===== config.mk =====
export PLATFORM = ihp-sg13g2
export DESIGN_NAME = ucode_port_arbiter
export DESIGN_NICKNAME = d
export VERILOG_FILES = /design/src/rtl/ucode_port_arbiter.sv
export SDC_FILE = /design/constraint.sdc
export NUM_CORES = 1
export LEC_CHECK = 0
export ABC_CLOCK_PERIOD_IN_PS = 2900
export BUFFER_PORTS_ARGS = -buffer_cell sg13g2_buf_2
export CORE_AREA = 18 18 97 100
export CTS_CLUSTER_DIAMETER = 120
export DETAILED_ROUTE_END_ITERATION = 12
export DIE_AREA = 0 0 115 118
export HOLD_SLACK_MARGIN = 0.1
export PLACE_DENSITY = 0.84
export REMOVE_ABC_BUFFERS = 1
export SLEW_MARGIN = 0
export SYNTH_ARGS = -nofsm -noshare
export SYNTH_HDL_FRONTEND = slang
export SYNTH_SLANG_ARGS = --single-unit

===== constraint.sdc =====
create_clock -name clk -period 2.9 [get_ports clk]
set_input_delay 0.58 -clock clk [delete_from_list [all_inputs] [get_ports clk]]
set_output_delay 0.58 -clock clk [all_outputs]
set_load 0.02 [all_outputs]

===== src/rtl/ucode_port_arbiter.sv =====
// Arbitrates the single-ported microcode store between normal fetch, speculative
// fetch and the loader, and steers the 1-cycle read data back to its owner.
module ucode_port_arbiter #(
  parameter int ADDR_W     = 8,
  parameter int DATA_W     = 32,
  parameter int STARVE_MAX = 4
) (
  input  logic              clk,
  input  logic              rst,
  input  logic              flush_pipeline,
  input  logic              norm_req,
  input  logic [ADDR_W-1:0] norm_addr,
  output logic              norm_gnt,
  output logic              norm_rvalid,
  output logic [DATA_W-1:0] norm_rdata,
  input  logic              spec_req,
  input  logic [ADDR_W-1:0] spec_addr,
  output logic              spec_gnt,
  output logic              spec_rvalid,
  output logic [DATA_W-1:0] spec_rdata,
  input  logic              ld_req,
  input  logic [ADDR_W-1:0] ld_addr,
  input  logic [DATA_W-1:0] ld_wdata,
  output logic              ld_gnt,
  output logic              ram_en,
  output logic              ram_we,
  output logic [ADDR_W-1:0] ram_addr,
  output logic [DATA_W-1:0] ram_wdata,
  input  logic [DATA_W-1:0] ram_rdata,
  output logic              spec_starved
);

  localparam logic [2:0] STARVE_LIM = 3'(STARVE_MAX);

  logic       norm_nop, spec_nop, rd_ok;
  logic       norm_real, spec_real;
  logic       ld_win, norm_win, spec_win;
  logic [2:0] starve_cnt_reg, starve_cnt_next;

  assign norm_nop  = &norm_addr;
  assign spec_nop  = &spec_addr;
  assign rd_ok     = !rst && !flush_pipeline;
  assign norm_real = rd_ok && norm_req && !norm_nop;
  assign spec_real = rd_ok && spec_req && !spec_nop;

  assign spec_starved = (starve_cnt_reg == STARVE_LIM);

  // Loader always first; a starved speculative fetch then jumps ahead of normal.
  assign ld_win   = !rst && ld_req;
  assign spec_win = !ld_win && spec_real && (spec_starved || !norm_real);
  assign norm_win = !ld_win && norm_real && !spec_win;

  // NOP reads are granted outside arbitration and never touch the RAM.
  assign ld_gnt   = ld_win;
  assign norm_gnt = norm_win || (rd_ok && norm_req && norm_nop);
  assign spec_gnt = spec_win || (rd_ok && spec_req && spec_nop);

  always_comb begin
    ram_en    = 1'b0;
    ram_we    = 1'b0;
    ram_addr  = '0;
    ram_wdata = '0;
    if (ld_win) begin
      ram_en    = 1'b1;
      ram_we    = 1'b1;
      ram_addr  = ld_addr;
      ram_wdata = ld_wdata;
    end else if (spec_win) begin
      ram_en   = 1'b1;
      ram_addr = spec_addr;
    end else if (norm_win) begin
      ram_en   = 1'b1;
      ram_addr = norm_addr;
    end
  end

  always_comb begin
    starve_cnt_next = starve_cnt_reg;
    if (flush_pipeline || !spec_req || spec_gnt)
      starve_cnt_next = 3'd0;
    else if (!spec_nop && !spec_starved)
      starve_cnt_next = starve_cnt_reg + 3'd1;
  end

  always_ff @(posedge clk) begin
    if (rst) starve_cnt_reg <= 3'd0;
    else     starve_cnt_reg <= starve_cnt_next;
  end

  // Read return: index 0 = normal, 1 = speculative.
  logic [1:0]        rd_gnt, rd_nop, rvalid_reg, nop_reg;
  logic [DATA_W-1:0] rd_data [2];

  assign rd_gnt = {spec_gnt, norm_gnt};
  assign rd_nop = {spec_nop, norm_nop};

  generate
    for (genvar gi = 0; gi < 2; gi++) begin : g_ret
      always_ff @(posedge clk) begin
        if (rst) begin
          rvalid_reg[gi] <= 1'b0;
          nop_reg[gi]    <= 1'b0;
        end else begin
          rvalid_reg[gi] <= rd_gnt[gi];
          nop_reg[gi]    <= rd_gnt[gi] && rd_nop[gi];
        end
      end
      // Masking with rst drops a result whose owner was reset mid-flight.
      assign rd_data[gi] = (rvalid_reg[gi] && !nop_reg[gi] && !rst) ? ram_rdata : '0;
    end
  endgenerate

  assign norm_rvalid = rvalid_reg[0] && !rst;
  assign spec_rvalid = rvalid_reg[1] && !rst;
  assign norm_rdata  = rd_data[0];
  assign spec_rdata  = rd_data[1];

endmodule


==> qor.txt, run 1 <==
status - finished, final reports clean
count of cells resized by post-cts repair - 0
crit-path max FO - 8
nets@finish - 497
clock slew at reported path FFs - 0.03 ns
post-DP HPWL - 9.34 mm
total global routing overflow - 0
Period minus WS final - 2.24 ns
DIE WIDTH - 115 um
via/cell ratio - 4.63
routed wire length - 10.2 mm
Slew headroom - 91.2%
fmax - 446 MHz
clk_skew - 0.00135 ns
max reg flops - 3
Synth area leaders - and2_1, dfrbpq_1, o21ai_1
synthesized area per cell - 10.6 um2
worst vdd ir - 530 uV
CP Data Arrival Time - 1.66 ns
ys flop type - dfrbpq_1
worst slack at placement - 0.666 ns
# IOs - 206
# Max-Cap Violations - 0
vias in the first global route - 1,910
Net Switching - 0.0909 mW
Synth cell types - 27
share of layout cells above drive strength 1 - 53.0%
CP Capture Type - output pin
critical path startpoint category - input port
Seq pwr share - 40.3%
largest net degree at the start of global routing - 9
most common cell in the synthesized netlist - and2_1
fin crit share - 77.3%
Least-Margin Pin Slew - 0.220 ns
initial core utilization - 31.3%
clock share of power - 18.2%
RSZ-0062 raised after global routing - false
die area - 0.0136 mm2
most frequent cells after synthesis - and2_1, inv_1, buf_1, o21ai_1, a22oi_1
setup_tns - 0 ns
Die Ht - 118 um
leakage - 173 nW
PwrDens - 84.3 mW/mm2
combinational power share - 41.5%
fin. max-slew vios - 0
CTS sink cnt - 7
final worst slack - 0.658 ns
first-pass GRT wire length - 14.0 mm
max-fanout violation count - 0
Clk Latency, worst-skew pair - 0.16 ns
DR vias - 1,860
total CTS buffers - 3
flops & latches, synth - 7
Max Root-Sink Buffers - 2
largest area contributor in the synthesized netlist - and2_1
CTS root buf - buf_4
# port buffers - 205
Final Hold Viols - 0
Post-Syn Area - 0.00196 mm2
final core occ - 62.6%
top cell type's share of synthesized area - 45.4%
Post-CTS Setup Bufs - 0
worst hold path class - flop to flop
DRT Pass-1 Iters - 4
DR WL/cell - 25.4 um
non-filler instance count after layout - 402
Residual DRC - 0
CTS tree - done
synthesized instance count - 184
Required @ worst endpoint - 2.32 ns
synthesis-to-finish area growth - 99.7%
FP Rows - 21
htree depth - 1
Placed Cells - 398
synth warn - 1
WS Path Type - input port to output pin
Power Total - 0.329 mW
final setup violation count - 0
Seq/Total Area, Yosys - 17.5%
GPL Wtd Cong - 0.613
switch share - 27.6%
Internal Power - 0.238 mW
Initial DRC Count - 83
Post-CTS Hold Buffers - 0
Well Taps - 0
GRT Overall Usage - 9.39%
initial antenna violation count - 0
ant diodes - 0
Final ANT Viol Nets - 0
Core Region - 0.00625 mm2
cell families (layout without fill, tap and decap cells):
logic type | after synthesis | count (layout) | share of synthesized area (%)
AO/OA/AOI/OAI | 20 | 20 | 10.6
buffers and inverters | 25 | 237 | 9.36
AND/OR/NAND/NOR | 129 | 129 | 60.7
other | 1 | 7 | 0.371
XOR/XNOR | 2 | 2 | 1.48
flip-flops | 7 | 7 | 17.5
placed cells by master (no fill, tap or decap), drive strengths merged, types with 2 or more instances in the layout:
cell      n
a221oi    2
a22oi     8
and2     98
buf     224
dfrbpq    7
inv      13
nand2     3
nand2b    3
nand3     2
nand4     4
nor2      5
nor2b     5
nor3      2
o21ai    10
or2       4
tiehi     7
stage by stage:
| stage | hold WS [ns] | cell area, um2 |
|---|---|---|
| final | 0.324 | 3910 |
| after global routing | 0.356 | 3910 |
| after CTS | 0.335 | 3910 |
| after detailed placement | 0.317 | 3860 |
| after global placement | 0.296 | 3860 |
| after floorplan | 0.276 | 1890 |
layer usage:
| metal | track usage [%] | wire, um | part of all wire [%] |
|---|---|---|---|
| Metal5 | 0 | 0 | 0 |
| Metal3 | 17.1 | 5530 | 54 |
| Metal4 | 0 | 85 | 0.83 |
| Metal2 | 20.7 | 4590 | 45 |
final cells by class:
class	count	area, um2
clock buffers	3	43.5
clock inverters	1	5.44
fillers	387	2340
inverters	12	67.1
multi-input cells	151	1420
flip-flops and latches	7	343
tie cells	7	50.8
repair buffers	221	1980
worst paths after layout:
kind | from | end | slack, ns | cells past startpoint
setup reg to reg | starve_cnt_reg[0] | rvalid_reg[0] | 2.04 | 4
setup / recovery | spec_addr[3] | ram_addr[4] | 0.66 | 8
hold reg to reg | starve_cnt_reg[0] | starve_cnt_reg[0] | 0.32 | 1
hold / removal | starve_cnt_reg[0] | starve_cnt_reg[0] | 0.32 | 1
power groups by stage:
stage / clock, mW / combinational [mW] / sequential [mW]
after floorplan: 0 / 0.0533 / 0.134
after global placement: 0 / 0.133 / 0.134
after detailed placement: 0 / 0.136 / 0.134
after CTS: 0.0617 / 0.136 / 0.133
after global routing: 0.0662 / 0.147 / 0.133
final: 0.0600 / 0.137 / 0.133
critical path, stage by stage:
cell and delay [ns]:
buf_2 0.06, nand4_1 0.11, or2_2 0.19, a221oi_1 0.23
buf_1 0.21, a22oi_1 0.09, o21ai_1 0.06, buf_2 0.13
(Power assumes the default switching activity.)
==> run 2: changes to the inputs <==
Settings changed: ABC_AREA set to 1, ABC_CLOCK_PERIOD_IN_PS 2900 to 2000, CORE_AREA 18 18 97 100 to 18 18 106 109, DIE_AREA 0 0 115 118 to 0 0 124 127, PLACE_DENSITY 0.84 to 0.77.
Clock period 2.9 ns to 2 ns, I/O delays scaled along.
==> run 2 against run 1 <==
Net effect:
- die area is 16% higher
- via count is 12% higher
- worst hold slack better by 0.0046 ns
- worst setup slack worse by 0.36 ns
- non-clock buffer count is 6 higher
- clock skew is 0.0021 ns higher
- core utilization is 7.1 points lower
- cell area is 7.8% higher
- power is 53% higher
- sequential share of layout area is 0.64 points lower
- clock power is 50% higher
- critical endpoint is now ram_addr[1]
- largest cell class unchanged
==> qor.txt, run 2 <==
largest area contributor in the synthesized netlist - nor2_1
worst path bufs/invs - 3 (unchanged)
Die Ht - 127 um (+7.6%)
most common cell in the synthesized netlist - nor2_1
worst hold path class - flop to flop
DR WL/cell - 23.1 um (-8.9%)
CP max stage delay - 0.15 ns (-0.08 ns)
Clk Latency, worst-skew pair - 0.16 ns (about the same)
most frequent cells after synthesis - nor2_1, nor2b_1, inv_1
Final Hold Viols - 0 (unchanged)
final setup violation count - 0 (unchanged)
Final ANT Viol Nets - 0 (unchanged)
post-route cell area - 0.00422 mm2 (+7.8%)
Residual DRC - 0 (unchanged)
fin. max-slew vios - 0 (unchanged)
top cell family by delay on the critical path - simple AND/OR/NAND/NOR gates
FP Rows - 23 (+9.5%)
final core occ - 55.5% (-7.1 points)
clock slew at reported path FFs - 0.04 ns (about the same)
leakage - 240 nW (+39%)
Metal2 usage - 17.4% (-3.3 points)
fmax - 586 MHz
flops & latches, synth - 7 (unchanged)
Worst Setup SP - rst
initial antenna violation count - 0 (unchanged)
clock share of power - 17.9% (-0.3 points)
routed wire length - 10.8 mm (+6.0%)
total CTS buffers - 3 (unchanged)
Post-CTS Hold Buffers - 0 (unchanged)
vias in the first global route - 2,127 (+11%)
Synth area leaders - nor2_1, nor2b_1, dfrbpq_1
Top Usage Layer GRT - Metal3
Worst Min Path Start - starve_cnt_reg[2]
Period minus WS final - 1.71 ns
GRT Overall Usage - 8.80% (-0.59 points)
dpl cell area - 0.00417 mm2 (+7.9%)
top cell type's share of synthesized area - 21.7% (-24 points)
CTS root buf - buf_4
largest net degree at the start of global routing - 9 (unchanged)
Post-CTS Setup Bufs - 0 (unchanged)
# IOs - 206 (unchanged)
synthesized instance count - 246 (+34%)
Metal3 Use GR - 17.5% (+0.38 points)
synth warn - 1 (unchanged)
CP Capture Type - output pin
Well Taps - 0 (unchanged)
WS Path Type - input port to output pin
Seq/Total Area, Yosys - 15.3% (-2.2 points)
synthesized area per cell - 9.09 um2 (-15%)
setup_tns - 0 ns (unchanged)
Slew headroom - 92.8% (+1.6 points)
ant diodes - 0 (unchanged)
CP Cell Sequence - buf_2 -> nor3_2 -> nand2_1 -> a21oi_1 -> nand2_2 -> buf_1 -> nor2b_1 -> nor2b_1 -> nand2_1 -> buf_2
Internal Power - 0.357 mW (+50%)
FF/Latch Area - 343 um2 (unchanged)
combinational power share - 43.8% (+2.3 points)
RSZ-0062 raised after global routing - false
die area - 0.0157 mm2 (+16%)
worst vdd ir - 486 uV (-8.4%)
CTS sink cnt - 7 (unchanged)
via/cell ratio - 4.46 (-3.6%)
Fillers - 466 (+20%)
fin crit share - 85.3%
clk_skew - 0.00347 ns (+0.00212 ns)
max-fanout violation count - 0 (unchanged)
synthesis-to-finish area growth - 88.5%
WHS - 0.328 ns (+0.00459 ns)
htree depth - 1 (unchanged)
Worst R2R Start - starve_cnt_reg[0]
most frequent cells in the layout - buf_2, nor2_1, nor2b_1
Least-Margin Pin Slew - 0.180 ns (-0.0397 ns)
Core Region - 0.00760 mm2 (+22%)
Seq pwr share - 38.3% (-2.0 points)
count of cells resized by post-cts repair - 0 (unchanged)
first-pass GRT wire length - 15.1 mm (+7.8%)
CTS tree - done
total global routing overflow - 0 (unchanged)
Post-Syn Area - 0.00224 mm2 (+14%)
switch share - 28.9% (+1.3 points)
DR vias - 2,088 (+12%)
Critical Path Slowest Stage Cell - buf_1
non-filler instance count after layout - 468 (+16%)
initial core utilization - 29.5% (-1.9 points)
# Max-Cap Violations - 0 (unchanged)
post-DP HPWL - 9.91 mm (+6.1%)
Initial DRC Count - 134 (+61%)
area of the multi-input gates - 0.00153 mm2 (+7.6%)
PwrDens - 119 mW/mm2 (+42%)
critical path startpoint category - input port
Net Switching - 0.145 mW (+60%)
share of layout cells above drive strength 1 - 47.2% (-5.8 points)
Max Root-Sink Buffers - 2 (unchanged)
GPL Wtd Cong - 0.637 (+3.9%)
CP Data Arrival Time - 1.31 ns (-0.35 ns)
crit-path max FO - 8 (unchanged)
DRT Pass-1 Iters - 4 (unchanged)
Synth cell types - 20 (-26%)
status - finished, final reports clean
# port buffers - 205 (unchanged)
Required @ worst endpoint - 1.60 ns (-0.72 ns)
Placed Cells - 464 (+17%)
ys flop type - dfrbpq_1
DIE WIDTH - 124 um (+7.8%)
leading cell type in the layout, fill and taps excluded - buf_2
max reg flops - 3 (unchanged)
nets@finish - 563 (+13%)
Metal4 Use GR - 0.183% (+0.18 points)
[run 2: cell types whose count changed in the layout (fill, tap and decap cells not counted), sizes merged, moves of 5 or more]
cell	before	now
buf	224	230
o21ai	10	0
a21oi	0	5
a22oi	8	0
nor2	5	72
and2	98	0
nand2	3	33
inv	13	41
nor2b	5	51
[run 2: final cells by class]
class,instances,share of cell area [%]
Clock buffer,3,1.03
Clock inverter,1,0.129
Timing Repair Buffer,227,47.9
Multi-Input combinational cell,183,36.4
Tie cell,7,1.20
Inverter,40,5.21
Sequential cell,7,8.13
[run 2: cells by family (layout without fill, tap and decap cells)]
group                  Yosys count  count (layout)  share of synthesized area, %
AOI/OAI and AO/OA                5               5                          2.27
and+or+nand+nor                178             178                          66.3
other                            1               7                         0.324
DFF                              7               7                          15.3
buffers and inverters           55             271                          15.8
[run 2: path summary, 6_finish.rpt]
kind	end	slack, ns	depth (start not counted)
max	ram_addr[1]	0.29	10
min reg2reg	starve_cnt_reg[2]	0.33	2
max reg2reg	rvalid_reg[0]	1.07	7
min	starve_cnt_reg[2]	0.33	2
[run 2: power groups by stage]
stage	registers [mW]	logic, mW	clock network [mW]
CTS	0.193	0.220	0.0918
global route	0.192	0.238	0.0977
finish	0.193	0.220	0.0902
detailed placement	0.195	0.219	0
global placement	0.195	0.215	0
floorplan	0.194	0.0992	0
[run 2: worst reg2reg max path, stage by stage, from the launching register on]
cell,delay [ns]
dfrbpq_1,0.19
inv_1,0.05
nand3_1,0.15
nand3_1,0.09
nand2_2,0.09
buf_1,0.14
nand2_2,0.05
a21oi_1,0.05
[run 2: metrics by stage]
step	total power, mW	setup slack, ns
2_1_floorplan	0.294	0.235
3_3_place_gp	0.410	0.330
3_5_place_dp	0.413	0.297
4_1_cts	0.504	0.279
5_1_grt	0.528	0.150
6_report	0.503	0.294
[run 2: routing by layer]
| metal | part of all wire [%] | wire length, um | vias up |
|---|---|---|---|
| Metal1 | - | - | 1156 |
| Metal2 | 41 | 4440 | 899 |
| Metal3 | 58 | 6230 | 31 |
| Metal4 | 1.3 | 137 | 2 |
| Metal5 | 0.065 | 7 | - |
